--- config.mk ---
export PLATFORM = asap7
export DESIGN_NAME = cpu_ctrl_fsm
export DESIGN_NICKNAME = d
export VERILOG_FILES = /design/src/rtl/cpu_ctrl_fsm.sv
export SDC_FILE = /design/constraint.sdc
export NUM_CORES = 1
export LEC_CHECK = 0
export ABC_AREA = 1
export ABC_CLOCK_PERIOD_IN_PS = 910
export BUFFER_PORTS_ARGS = -buffer_cell BUFx2_ASAP7_75t_R
export CAP_MARGIN = 20
export CELL_PAD_IN_SITES_DETAIL_PLACEMENT = 1
export CELL_PAD_IN_SITES_GLOBAL_PLACEMENT = 2
export CORE_UTILIZATION = 39
export CORNER = TC
export CTS_CLUSTER_DIAMETER = 30
export DETAILED_ROUTE_END_ITERATION = 7
export PLACE_DENSITY = 0.88
export SYNTH_ARGS = -nofsm -noshare
export SYNTH_HDL_FRONTEND = slang
export SYNTH_SLANG_ARGS = --single-unit
--- constraint.sdc ---
# times in ps, capacitances in fF
create_clock -name clk -period 910 [get_ports clk]
set_input_delay 91 -clock clk [delete_from_list [all_inputs] [get_ports clk]]
set_output_delay 91 -clock clk [all_outputs]
set_load 0.5 [all_outputs]
--- src/rtl/cpu_ctrl_fsm.sv ---
// cpu_ctrl_fsm: multi-cycle FETCH/DECODE/EXEC/MEM/WB sequencer owning PC and IR.
// CTRL_ILLEGAL_TRAP_EN: undefined opcodes set illegal and park in HALT instead of acting as NOP.
module cpu_ctrl_fsm #(
  parameter logic [15:0] PC_RESET = 16'h0000,
  parameter int          CNT_W    = 32
) (
  input  logic             clk,
  input  logic             rst_n,
  input  logic             run,
  input  logic [31:0]      instr,
  input  logic             alu_zero,
  input  logic             mem_ready,
  output logic [15:0]      pc,
  output logic [4:0]       ra_addr,
  output logic [4:0]       rb_addr,
  output logic [4:0]       rd_addr,
  output logic [31:0]      imm32,
  output logic [2:0]       alu_op,
  output logic             alu_b_imm,
  output logic             reg_we,
  output logic [1:0]       wb_sel,
  output logic             mem_rd,
  output logic             mem_wr,
  output logic [2:0]       state,
  output logic [CNT_W-1:0] retired,
  output logic             illegal
);
  typedef enum logic [2:0] {FETCH, DECODE, EXEC, MEM, WB, HALT} state_t;
  localparam logic [5:0] OP_NOP = 6'b000000, OP_J = 6'b000001, OP_MOV = 6'b010000,
    OP_ADD = 6'b010010, OP_SUB = 6'b010011, OP_OR = 6'b010100, OP_AND = 6'b010101,
    OP_SLT = 6'b010111, OP_BEQ = 6'b100000, OP_BNE = 6'b100001, OP_ADDI = 6'b110010,
    OP_SUBI = 6'b110011, OP_ORI = 6'b110100, OP_ANDI = 6'b110101, OP_SLTI = 6'b110111,
    OP_LI = 6'b111001, OP_LWI = 6'b111011, OP_SWI = 6'b111100;
  state_t           state_q, state_d;
  logic [15:0]      pc_q, pc_d;
  logic [31:0]      ir_q, ir_d;
  logic [CNT_W-1:0] retired_q, retired_d;
  logic             illegal_q, illegal_d;
  logic [5:0]       op;
  logic             legal, swap_rd, done;
  assign op = ir_q[31:26];
  assign legal = op inside {OP_NOP, OP_J, OP_MOV, OP_ADD, OP_SUB, OP_OR, OP_AND, OP_SLT,
    OP_BEQ, OP_BNE, OP_ADDI, OP_SUBI, OP_ORI, OP_ANDI, OP_SLTI, OP_LI, OP_LWI, OP_SWI};
  assign swap_rd = op inside {OP_BEQ, OP_BNE, OP_SWI};
  assign rd_addr = ir_q[25:21];
  assign ra_addr = swap_rd ? ir_q[25:21] : ir_q[20:16];
  assign rb_addr = swap_rd ? ir_q[20:16] : ir_q[15:11];
  assign imm32 = {(op inside {OP_ORI, OP_ANDI, OP_LI, OP_LWI, OP_SWI, OP_J}) ? 16'h0000 : {16{ir_q[15]}}, ir_q[15:0]};
  // Register and immediate ALU groups share op[2:0]: 010->ADD .. 111->SLT
  assign alu_op = (op == OP_BEQ || op == OP_BNE) ? 3'd2 :
                  op[4:3] != 2'b10 ? 3'd0 :
                  op[2:0] == 3'd7 ? 3'd5 :
                  op[2:0] >= 3'd2 ? op[2:0] - 3'd1 : 3'd0;
  assign alu_b_imm = (state_q == EXEC || state_q == WB) && op[5:3] == 3'b110;
  assign wb_sel = op == OP_LI ? 2'd2 : op == OP_LWI ? 2'd1 : 2'd0;
  assign pc = pc_q;
  assign state = state_q;
  assign retired = retired_q;
  assign illegal = illegal_q;
  always_comb begin
    state_d = state_q;
    pc_d = pc_q;
    ir_d = ir_q;
    retired_d = retired_q;
    illegal_d = illegal_q;
    reg_we = 1'b0;
    mem_rd = 1'b0;
    mem_wr = 1'b0;
    done = 1'b0;
    case (state_q)
      FETCH: if (run) begin
        ir_d = instr;
        pc_d = pc_q + 16'd1;
        state_d = DECODE;
      end
      DECODE: if (op == OP_NOP) done = 1'b1;
      else if (legal) state_d = EXEC;
`ifdef CTRL_ILLEGAL_TRAP_EN
      else begin
        illegal_d = 1'b1;
        state_d = HALT;
      end
`else
      else done = 1'b1;
`endif
      EXEC: if (op == OP_LWI || op == OP_SWI) state_d = MEM;
      else if (op == OP_BEQ || op == OP_BNE) begin
        if (alu_zero ^ op[0]) pc_d = pc_q + imm32[15:0];
        done = 1'b1;
      end else if (op == OP_J) begin
        pc_d = ir_q[15:0];
        done = 1'b1;
      end else state_d = WB;
      MEM: begin
        mem_rd = op == OP_LWI;
        mem_wr = op == OP_SWI;
        if (mem_ready) begin
          if (op == OP_LWI) state_d = WB;
          else done = 1'b1;
        end
      end
      WB: begin
        reg_we = 1'b1;
        done = 1'b1;
      end
      default: ;
    endcase
    if (done) begin
      state_d = FETCH;
      retired_d = retired_q + CNT_W'(1);
    end
  end
  always_ff @(posedge clk or negedge rst_n)
    if (!rst_n) begin
      state_q <= FETCH;
      pc_q <= PC_RESET;
      ir_q <= '0;
      retired_q <= '0;
      illegal_q <= 1'b0;
    end else begin
      state_q <= state_d;
      pc_q <= pc_d;
      ir_q <= ir_d;
      retired_q <= retired_d;
      illegal_q <= illegal_d;
    end
endmodule

==> summary.txt, run 1 <==
Global route
  • M2 Use GR: 18.7%
  • Largest net degree at the start of global routing: 65
  • Most used routing layer: M2
  • Total Routing Usage GR: 8.32%
  • GRT M4 Usage: 2.39%
  • GR Overflow Total: 0
  • First-pass GRT wire length: 3470 microns
  • Number of global-route vias before repair: 6952
  • M3 Usage GRT: 17.3%

Yosys
  • Synth top area share: 31.9%
  • Ys Warns: 1
  • Yosys reg bits: 83
  • Area leader, netlist: DFFASRHQNx1
  • Top cells by area, synth: DFFASRHQNx1 (32%), NAND2x1 (8.2%), NOR2x1 (7.8%)
  • Post-Syn Area per Cell: 0.122 sq um
  • Sequential area share after synthesis: 31.9%
  • Cells after Synth: 807
  • Syn Std Cell Area: 98.8 sq um
  • Unique masters post-synth: 35

Setup path
  • CP Cell Sequence: INVx1, NOR2x1, INVx1, AOI21x1, NOR2x1, OAI21x1, NOR2x2, BUFx3, NAND2x1, OAI21x1
  • Top delay family on crit path: simple AND/OR/NAND/NOR gates
  • Reg2Reg Setup Slack: 266 ps
  • Setup crit start kind: register
  • CP Data Arrival Time: 690 ps
  • Worst Setup End Kind: register
  • CP max-delay cell: INVx1
  • WP depth: 10
  • Required @ worst endpoint: 956 ps
  • CP max stage delay: 111 ps
  • Worst r2r path cells: 10
  • CP bufs+invs: 3
  • Critical path class: reg -> reg
  • Crit-path max FO: 44

Drt
  • DRT Wirelength: 2180 microns
  • Wirelength per Cell: 1.99 microns
  • Post-route DRC: 0
  • Total number of vias: 7118
  • M4 WL: 145 microns
  • TritonRoute pass-1 iters: 3
  • Initial DRC Count: 93
  • Wl on M2: 865 microns
  • M3 WL: 1090 microns
  • ANT nets after route: 0
  • Vias per inst: 6.49

STA
  • Final hold viol count: 0
  • Clk_skew: 4.77 ps
  • Relative slew slack: 24.6%
  • Crit path time final: 644 ps
  • Fin crit share: 70.7%
  • Final Max Slew Viols: 0
  • Setup TNS: 0 ps
  • Final Setup Violations: 0
  • Slew of the pin with the lowest slew margin: 241 ps
  • Fmax: 1550 MHz
  • Final Worst Setup Slack: 266 ps
  • RSZ-0062 raised after global routing: false

Cells and area
  • Share of cells above drive strength 1: 30.6%
  • Syn-to-layout area delta: 14.1%
  • Filler Cells Inserted: 1759
  • Antenna Cells: 0
  • Design Area, Final: 113 sq um
  • Fin cells: 1097
  • Nets: 1014

Clock tree
  • CTS tree: done
  • CTS Root Cell: BUFx4
  • Postcts setup bufs: 0
  • Hold buffers post-CTS: 0
  • Deepest clock path buffer count: 2
  • CTS H-tree depth: 3
  • Clock slew at reported path FFs: 27 ps
  • TritonCTS buffer count: 9
  • Sink Count: 83
  • Post_cts resized: 0
  • Worst skew pair latency: 66 ps

Place
  • I/O Buffers: 143
  • Post-DP HPWL: 1730 microns
  • DP Area: 111 sq um
  • GPL Wtd Cong: 0.545
  • Dpl cells: 1081
  • Pre-CTS WS: 269 ps

Pwr
  • VDD IR max: 2.17 mV
  • Leakage: 81.1 nW
  • P per Cell Area: 7790 nW/um^2

Die
  • Core ar.: 249 sq um
  • Initial Util: 39.7%
  • Full die area: 321 sq um
  • Num rows: 58
  • Die H: 17.9 microns
  • Ports: 145
  • Die width: 17.9 microns

Worst hold path
  • Tightest Hold Check Type: in -> async

Run status
  • Status: completed

Run
  • MaxCap Viol Count: 0
-- report_power, final --
part	internal (W)	total, W	leakage [nW]	switching, W
combinational	0.000265	0.000579	65.4	0.000314
sequential	0.000164	0.000230	13.7	0.0000658
clock	0.0000279	0.0000684	2.06	0.0000405
-- sequential cells by signal, indices dropped and copies added (netlist names) --
signal   flops
retired     32
ir_q        32
state        3
pc          16
-- synth_stat cells, drive strengths merged --
cell,count
AND2,35
AND3,24
AND4,7
AND5,1
AO21,69
AO32,3
AOI21,30
AOI211,1
AOI22,7
BUF,70
DFFASRHQN,83
FA,1
INV,112
NAND2,94
NAND3,4
NOR2,89
NOR3,4
OA21,29
OA211,2
OAI21,64
OAI22,2
OR2,2
OR3,6
OR4,6
TIEHI,1
TIELO,1
XNOR2,15
XOR2,45
-- cells by family (layout without fill, tap and decap cells) --
family                     count (synthesis)  count (layout)  synth area share [%]
buffers and inverters                    182             274                  10.6
xor gates and xnor gates                  60              60                  9.74
and+or+nand+nor                          272             272                  25.2
other                                      2              84                0.0886
DFF                                       83              83                  31.9
AOI/OAI and AO/OA                        207             207                  22.3
adders and majority gates                  1               1                 0.207
-- cell type report --
class                           count  area, sq um  share of cell area, %
Tap cell                          116         3.38                   3.00
Sequential cell                    83         31.5                   27.9
Multi-Input combinational cell    540         56.7                   50.4
Inverter                          112         4.99                   4.43
Tie cell                           84         3.67                   3.26
Timing Repair Buffer              146         10.7                   9.50
Clock buffer                       11         1.27                   1.13
Clock inverter                      5        0.437                  0.388
-- worst paths after layout --
path	from	to
worst max-delay path	state[0]	retired[31]
worst min-delay path	rst_n	retired[4]
min in group clk	instr[3]	ir_q[3]
worst min register to register	pc[9]	pc[9]
worst max register to register	state[0]	retired[31]
max in group asynchronous	rst_n	pc[12]
-- cell usage in the layout (no fill, tap or decap), types with 2 or more instances in the layout --
cell,n
NAND3x1,4
AND2x2,35
AND4x1,6
BUFx3,4
AND3x1,24
BUFx2,142
OAI21x1,64
OAI22x1,2
AO32x1,3
NOR3x1,3
OA21x2,29
BUFx4,9
INVx4,2
INVx1,106
INVx3,2
TIEHIx1,83
NAND2x1,93
XNOR2x2,15
AO21x1,69
OR2x2,2
DFFASRHQNx1,83
OR3x1,6
AOI21x1,30
OR4x1,6
BUFx8,2
XOR2x2,45
OA211x2,2
INVx2,6
AOI22x1,7
NOR2x1,88
-- per-stage QoR --
stage	util (%)	hold WS (ps)	total power, W
after global routing	45.3	22.5	0.000921
final	45.3	27.9	0.000877
after floorplan	-	62.9	0.000736
after global placement	44.6	66.5	0.000813
after CTS	45.3	28.8	0.000887
after detailed placement	44.6	67.0	0.000818
-- layer usage --
layer | vias up | part of all wire (%)
M1 | 2783 | -
M4 | 104 | 6.6
M6 | 0 | 0
M7 | - | 0
M3 | 316 | 50
M2 | 3915 | 40
M5 | 0 | 3.6
Power figures use the tool's default switching activity.
==> inputs of run 2 (changes only) <==
--- a/config.mk
+++ b/config.mk
@@ -6,16 +6,16 @@
 export NUM_CORES = 1
 export LEC_CHECK = 0
 export ABC_AREA = 1
-export ABC_CLOCK_PERIOD_IN_PS = 910
+export ABC_CLOCK_PERIOD_IN_PS = 636
 export BUFFER_PORTS_ARGS = -buffer_cell BUFx2_ASAP7_75t_R
 export CAP_MARGIN = 20
 export CELL_PAD_IN_SITES_DETAIL_PLACEMENT = 1
 export CELL_PAD_IN_SITES_GLOBAL_PLACEMENT = 2
-export CORE_UTILIZATION = 39
+export CORE_UTILIZATION = 36
 export CORNER = TC
 export CTS_CLUSTER_DIAMETER = 30
 export DETAILED_ROUTE_END_ITERATION = 7
-export PLACE_DENSITY = 0.88
+export PLACE_DENSITY = 0.82
 export SYNTH_ARGS = -nofsm -noshare
 export SYNTH_HDL_FRONTEND = slang
 export SYNTH_SLANG_ARGS = --single-unit
==> constraint.sdc (replaced) <==
# times in ps, capacitances in fF
create_clock -name clk -period 636 [get_ports clk]
set_input_delay 63.6 -clock clk [delete_from_list [all_inputs] [get_ports clk]]
set_output_delay 63.6 -clock clk [all_outputs]
set_load 0.5 [all_outputs]
==> run 2 against run 1 <==
Against the previous run:
- die area up 7.4%
- combinational power rose by 44%
- power rose by 43%
- hold slack worse by 23 ps
- via count down 0.44%
- cell count grew 0.91%
- sequential power up 43%
- clock-buffer cell count fell by 1
- fmax increased by 32%
- clock power grew 40%
- sequential cell count unchanged
- largest cell class unchanged
==> summary.txt, run 2 (synthesis results as in run 1) <==
Die
  • Initial Util: 36.3% (was 39.7%)
  • Ports: 145 (unchanged)
  • Full die area: 345 sq um (was 321 sq um)
  • Core ar.: 272 sq um (was 249 sq um)
  • Die width: 18.6 microns (was 17.9 microns)
  • Num rows: 61 (was 58)
  • Die H: 18.6 microns (was 17.9 microns)

Cells and area
  • Filler Cells Inserted: 1835 (was 1759)
  • Commonest cells after routing, fill and taps aside: BUFx2 (144), INVx1 (106), NAND2x1 (93) (was BUFx2 (142), INVx1 (106), NAND2x1 (93))
  • Most common cell after layout, fill and taps aside: BUFx2 (unchanged)
  • Syn-to-layout area delta: 14.9% (was 14.1%)
  • FF/Latch Area: 31.5 sq um (unchanged)
  • Design Area, Final: 113 sq um (about the same)
  • Nets: 1018 (was 1014)
  • Multi-input logic area: 56.7 sq um (unchanged)
  • Share of cells above drive strength 1: 30.9% (was 30.6%)
  • Antenna Cells: 0 (unchanged)

Drt
  • Vias per inst: 6.40 (was 6.49)
  • Wl on M2: 876 microns (was 865 microns)
  • Wirelength per Cell: 1.99 microns (about the same)
  • Initial DRC Count: 134 (was 93)
  • M3 WL: 1110 microns (was 1090 microns)
  • TritonRoute pass-1 iters: 3 (unchanged)
  • ANT nets after route: 0 (unchanged)
  • M4 WL: 135 microns (was 145 microns)
  • Post-route DRC: 0 (unchanged)
  • DRT Wirelength: 2210 microns (was 2180 microns)
  • Total number of vias: 7087 (was 7118)

STA
  • Setup TNS: 0 ps (unchanged)
  • RSZ-0062 raised after global routing: false (unchanged)
  • Slew of the pin with the lowest slew margin: 224 ps (was 241 ps)
  • Clk_skew: 4.89 ps (was 4.77 ps)
  • Final Worst Setup Slack: 147 ps (was 266 ps)
  • Final Setup Violations: 0 (unchanged)
  • Fmax: 2050 MHz (was 1550 MHz)
  • Final Max Slew Viols: 0 (unchanged)
  • Crit path time final: 489 ps (was 644 ps)
  • Fin crit share: 76.9% (was 70.7%)
  • Relative slew slack: 30.0% (was 24.6%)
  • Final hold viol count: 0 (unchanged)

Global route
  • Number of global-route vias before repair: 6993 (was 6952)
  • GR Overflow Total: 0 (unchanged)
  • First-pass GRT wire length: 3530 microns (was 3470 microns)
  • Total Routing Usage GR: 7.97% (was 8.32%)
  • Largest net degree at the start of global routing: 69 (was 65)

Run status
  • Status: completed (unchanged)

Clock tree
  • Clock slew at reported path FFs: 29 ps (was 27 ps)
  • Deepest clock path buffer count: 2 (unchanged)
  • Worst skew pair latency: 67 ps (was 66 ps)
  • Sink Count: 83 (unchanged)
  • CTS H-tree depth: 3 (unchanged)
  • Post_cts resized: 0 (unchanged)
  • CTS tree: done (unchanged)
  • CTS Root Cell: BUFx4 (unchanged)
  • TritonCTS buffer count: 9 (unchanged)

Pwr
  • P per Cell Area: 11100 nW/um^2 (was 7790 nW/um^2)
  • VDD IR max: 3.37 mV (was 2.17 mV)
  • Final Power: 0.00126 W (was 0.000877 W)
  • Leakage: 81.6 nW (was 81.1 nW)

Setup path
  • R2r startpoint: state[1] (was state[0])
  • Critical path class: reg -> reg (unchanged)
  • CP Data Arrival Time: 537 ps (was 690 ps)
  • Crit-path max FO: 38 (was 44)
  • CP max-delay cell: DFFASRHQNx1 (was INVx1)
  • CP Launch Point: state[1] (was state[0])
  • CP max stage delay: 74 ps (was 111 ps)
  • CP Cell Sequence: INVx2, NAND2x1, NOR2x1, BUFx3, INVx1, BUFx3, AOI21x1, NOR2x1, OAI21x1, NOR2x2, BUFx6f, NAND2x1, OAI21x1 (was INVx1, NOR2x1, INVx1, AOI21x1, NOR2x1, OAI21x1, NOR2x2, BUFx3, NAND2x1, OAI21x1)
  • Required @ worst endpoint: 684 ps (was 956 ps)
  • Setup crit start kind: register (unchanged)
  • Worst Setup End Kind: register (unchanged)

Place
  • Pre-CTS WS: 144 ps (was 269 ps)
  • DP Area: 111 sq um (about the same)
  • Post-DP HPWL: 1760 microns (was 1730 microns)
  • I/O Buffers: 143 (unchanged)
  • GPL Wtd Cong: 0.557 (was 0.545)

Worst hold path
  • Tightest Hold Check Type: in -> async (unchanged)

Run
  • MaxCap Viol Count: 0 (unchanged)
## run 2: cell types whose count changed in the layout (fill, tap and decap cells not counted), sizes merged
cell,delta
BUF,+3
CKINVDC,+2
INV,-1
## run 2: cell type report
| cell class | instances | area share (%) |
|---|---|---|
| Tap cell | 122 | 3.13 |
| Tie cell | 84 | 3.24 |
| Timing Repair Buffer | 150 | 9.78 |
| Inverter | 112 | 4.39 |
| Clock inverter | 6 | 0.886 |
| Multi-Input combinational cell | 540 | 50.0 |
| Sequential cell | 83 | 27.7 |
| Clock buffer | 10 | 0.874 |
## run 2: layer usage
| layer | track usage, % | vias up | part of all wire, % |
|---|---|---|---|
| M7 | 0 | - | 0 |
| M6 | 0 | 0 | 0 |
| M5 | 2.31 | 0 | 3.9 |
| M4 | 2.15 | 104 | 6.1 |
| M3 | 16.7 | 278 | 50 |
| M2 | 17.6 | 3914 | 40 |
| M1 | - | 2791 | - |
## run 2: repair_timing
action	in CTS	in global routing
hold buffers	1	0
setup buffers	0	0
endpoints found under the hold margin	15	0
## run 2: final timing paths
kind,end,slack (ps),cells past startpoint
worst min-delay path,retired[2],5,2
worst max-delay path,retired[29],147,13
worst min register to register,pc[9],65,1
worst max register to register,retired[29],147,13
min in group clk,ir_q[18],12,2
max in group asynchronous,ir_q[12],492,3
## run 2: stage by stage
step,hold slack [ps],util (%),std cells
after floorplan,42.4,-,889
after global placement,65.4,40.9,1090
after detailed placement,65.5,40.9,1090
after CTS,2.39,41.7,1107
after global routing,0.129,41.7,1107
final,5.28,41.7,1107
## run 2: power by group
part / switching [W] / leakage, nW / internal [W]
Clock: 0.0000626 / 1.84 / 0.0000329
Combinational: 0.000449 / 66.1 / 0.000381
Sequential: 0.0000943 / 13.7 / 0.000235
Total: 0.000606 / 81.6 / 0.000649
## run 2: worst max-delay path: cells and delay by family, from the launching register on
kind / cells / cell delay (ps)
AO/OA/AOI/OAI: 3 / 60
buffers and inverters: 5 / 170
flip-flops: 1 / 74
AND/OR/NAND/NOR: 5 / 150
==> inputs of run 3 (changes only) <==
--- a/config.mk
+++ b/config.mk
@@ -6,16 +6,16 @@
 export NUM_CORES = 1
 export LEC_CHECK = 0
 export ABC_AREA = 1
-export ABC_CLOCK_PERIOD_IN_PS = 636
+export ABC_CLOCK_PERIOD_IN_PS = 440
 export BUFFER_PORTS_ARGS = -buffer_cell BUFx2_ASAP7_75t_R
 export CAP_MARGIN = 20
 export CELL_PAD_IN_SITES_DETAIL_PLACEMENT = 1
 export CELL_PAD_IN_SITES_GLOBAL_PLACEMENT = 2
-export CORE_UTILIZATION = 36
+export CORE_UTILIZATION = 33
 export CORNER = TC
 export CTS_CLUSTER_DIAMETER = 30
 export DETAILED_ROUTE_END_ITERATION = 7
-export PLACE_DENSITY = 0.82
+export PLACE_DENSITY = 0.8
 export SYNTH_ARGS = -nofsm -noshare
 export SYNTH_HDL_FRONTEND = slang
 export SYNTH_SLANG_ARGS = --single-unit
==> constraint.sdc (replaced) <==
# times in ps, capacitances in fF
create_clock -name clk -period 440 [get_ports clk]
set_input_delay 44 -clock clk [delete_from_list [all_inputs] [get_ports clk]]
set_output_delay 44 -clock clk [all_outputs]
set_load 0.5 [all_outputs]
==> run 3 against run 2 <==
Against the previous run:
- power up 47%
- global-route usage down 0.31 points
- sequential share of layout area down 0.74 points
- register-to-register slack worse by 100 ps
- cell count up 4.1%
- clock power up 50%
- hold slack better by 2.9 ps
- via count up 3.4%
- highest routed layer unchanged
- clock-buffer cell count unchanged
- cell area up 2.7%
- worst setup slack worse by 110 ps
==> summary.txt, run 3 (synthesis results as in run 1) <==
Run status
  • Status: completed (unchanged)

Drt
  • TritonRoute pass-1 iters: 4 (was 3)
  • Wirelength per Cell: 1.99 microns (about the same)
  • M4 WL: 133 microns (was 135 microns)
  • DRT Wirelength: 2290 microns (was 2210 microns)
  • Top Layer Used: M5 (unchanged)
  • Initial DRC Count: 175 (was 134)
  • M3 WL: 1130 microns (was 1110 microns)
  • Total number of vias: 7327 (was 7087)
  • Wl on M2: 932 microns (was 876 microns)
  • Post-route DRC: 0 (unchanged)
  • Vias per inst: 6.36 (was 6.40)
  • ANT nets after route: 0 (unchanged)

STA
  • Relative slew slack: 28.6% (was 30.0%)
  • Final Setup Violations: 0 (unchanged)
  • Slew of the pin with the lowest slew margin: 229 ps (was 224 ps)
  • Clk_skew: 6.28 ps (was 4.89 ps)
  • Fmax: 2470 MHz
  • RSZ-0062 raised after global routing: false (unchanged)
  • Crit path time final: 405 ps
  • Setup TNS: 0 ps (unchanged)
  • Final hold viol count: 0 (unchanged)
  • Final Max Slew Viols: 0 (unchanged)
  • Fin crit share: 92.1%
  • Hold_ws: 8.20 ps (was 5.28 ps)
  • Final Worst Setup Slack: 34.8 ps (was 147 ps)

Die
  • Num rows: 63 (was 61)
  • Full die area: 372 sq um (was 345 sq um)
  • Ports: 145 (unchanged)
  • Die H: 19.3 microns (was 18.6 microns)
  • Die width: 19.3 microns (was 18.6 microns)
  • Initial Util: 33.7% (was 36.3%)
  • Core ar.: 293 sq um (was 272 sq um)

Setup path
  • CP max-delay cell: DFFASRHQNx1 (unchanged)
  • Crit-path max FO: 20 (was 38)
  • Setup crit start kind: register (unchanged)
  • Required @ worst endpoint: 396 ps (was 684 ps)
  • CP max stage delay: 92 ps (was 74 ps)
  • Top delay family on crit path: simple AND/OR/NAND/NOR gates (was buffers and inverters)
  • Critical path class: reg -> out (was reg -> reg)
  • CP Cell Sequence: NAND2x1, OR3x1, NOR2x1, AO21x1, BUFx3, NOR2x1, AO21x1, BUFx2 (was INVx2, NAND2x1, NOR2x1, BUFx3, INVx1, BUFx3, AOI21x1, NOR2x1, OAI21x1, NOR2x2, BUFx6f, NAND2x1, OAI21x1)
  • CP Data Arrival Time: 361 ps (was 537 ps)
  • Worst Setup End Kind: output pin (was register)
  • CP bufs+invs: 2 (was 5)

Clock tree
  • Sink Count: 83 (unchanged)
  • Postcts setup bufs: 0 (unchanged)
  • CTS tree: done (unchanged)
  • CTS H-tree depth: 3 (unchanged)
  • TritonCTS buffer count: 9 (unchanged)
  • CTS Root Cell: BUFx4 (unchanged)
  • Clock slew at reported path FFs: 31 ps (was 29 ps)
  • Deepest clock path buffer count: 2 (unchanged)
  • Post_cts resized: 0 (unchanged)
  • Worst skew pair latency: 69 ps (was 67 ps)

Pwr
  • VDD IR max: 4.90 mV (was 3.37 mV)
  • P per Cell Area: 15800 nW/um^2 (was 11100 nW/um^2)
  • Leakage: 85.5 nW (was 81.6 nW)

Global route
  • First-pass GRT wire length: 3560 microns (was 3530 microns)
  • Total Routing Usage GR: 7.66% (was 7.97%)
  • Largest net degree at the start of global routing: 65 (was 69)
  • GR Overflow Total: 0 (unchanged)
  • Number of global-route vias before repair: 7130 (was 6993)

Place
  • Dpl cells: 1102 (was 1090)
  • GPL Wtd Cong: 0.540 (was 0.557)
  • Post-DP HPWL: 1790 microns (was 1760 microns)
  • I/O Buffers: 143 (unchanged)
  • Pre-CTS WS: 43.4 ps (was 144 ps)

Run
  • MaxCap Viol Count: 0 (unchanged)

Cells and area
  • Filler Cells Inserted: 1968 (was 1835)
  • Commonest cells after routing, fill and taps aside: BUFx2 (176), INVx1 (106), NAND2x1 (93) (was BUFx2 (144), INVx1 (106), NAND2x1 (93))
  • Share of cells above drive strength 1: 33.6% (was 30.9%)
  • Nets: 1059 (was 1018)
  • Fin cells: 1152 (was 1107)
  • Fin util: 39.8% (was 41.7%)
  • Most common cell after layout, fill and taps aside: BUFx2 (unchanged)
  • Antenna Cells: 0 (unchanged)
  • Syn-to-layout area delta: 18.1% (was 14.9%)

Worst hold path
  • Tightest Hold Check Type: in -> reg (was in -> async)
## run 3: final timing paths
check	from	endpoint	cells past startpoint	slack [ps]
max in group asynchronous	rst_n	ir_q[18]	4	316
worst max-delay path	ir_q[27]	ra_addr[2]	8	35
worst max register to register	ir_q[28]	retired[8]	12	43
worst min register to register	pc[9]	pc[9]	1	66
worst min-delay path	instr[7]	ir_q[7]	3	8
min in group asynchronous	rst_n	retired[4]	3	18
## run 3: tightest hold or removal path, stage by stage
cell    delay (ps)
BUFx2           15
BUFx2           17
AO21x1          20
## run 3: where the power goes
group | switching [W] | internal (W) | total [W]
clock network | 0.0000906 | 0.0000527 | 0.000143
logic | 0.000659 | 0.000573 | 0.00123
registers | 0.000133 | 0.000339 | 0.000472
total | 0.000882 | 0.000965 | 0.00185
## run 3: cell type report
type,count,area [sq um],share of cell area [%]
multi-input combinational,540,56.7,48.6
sequential,83,31.5,27.0
timing repair buffer,191,14.4,12.3
inverter,112,4.99,4.28
tap,126,3.67,3.15
tie,84,3.67,3.15
clock buffer,10,1.09,0.938
clock inverter,6,0.598,0.513
## run 3: through the flow
| step | power [W] | instance area (sq um) |
|---|---|---|
| 2_1_floorplan | 0.00152 | 102 |
| 3_3_place_gp | 0.00171 | 112 |
| 3_5_place_dp | 0.00172 | 112 |
| 4_1_cts | 0.00187 | 117 |
| 5_1_grt | 0.00194 | 117 |
| 6_report | 0.00185 | 117 |
## run 3: layer usage
metal / vias to the layer above / GRT usage (%)
M1: 2873 / -
M2: 4059 / 17.2
M3: 294 / 15.7
M4: 101 / 1.87
M5: 0 / 2.66
M6: 0 / 0
M7: - / 0
## run 3: timing repair
action | in CTS | in global routing
hold buffers | 33 | 1
hold endpoints to repair | 72 | 1
endpoints found under the setup margin | 0 | 0
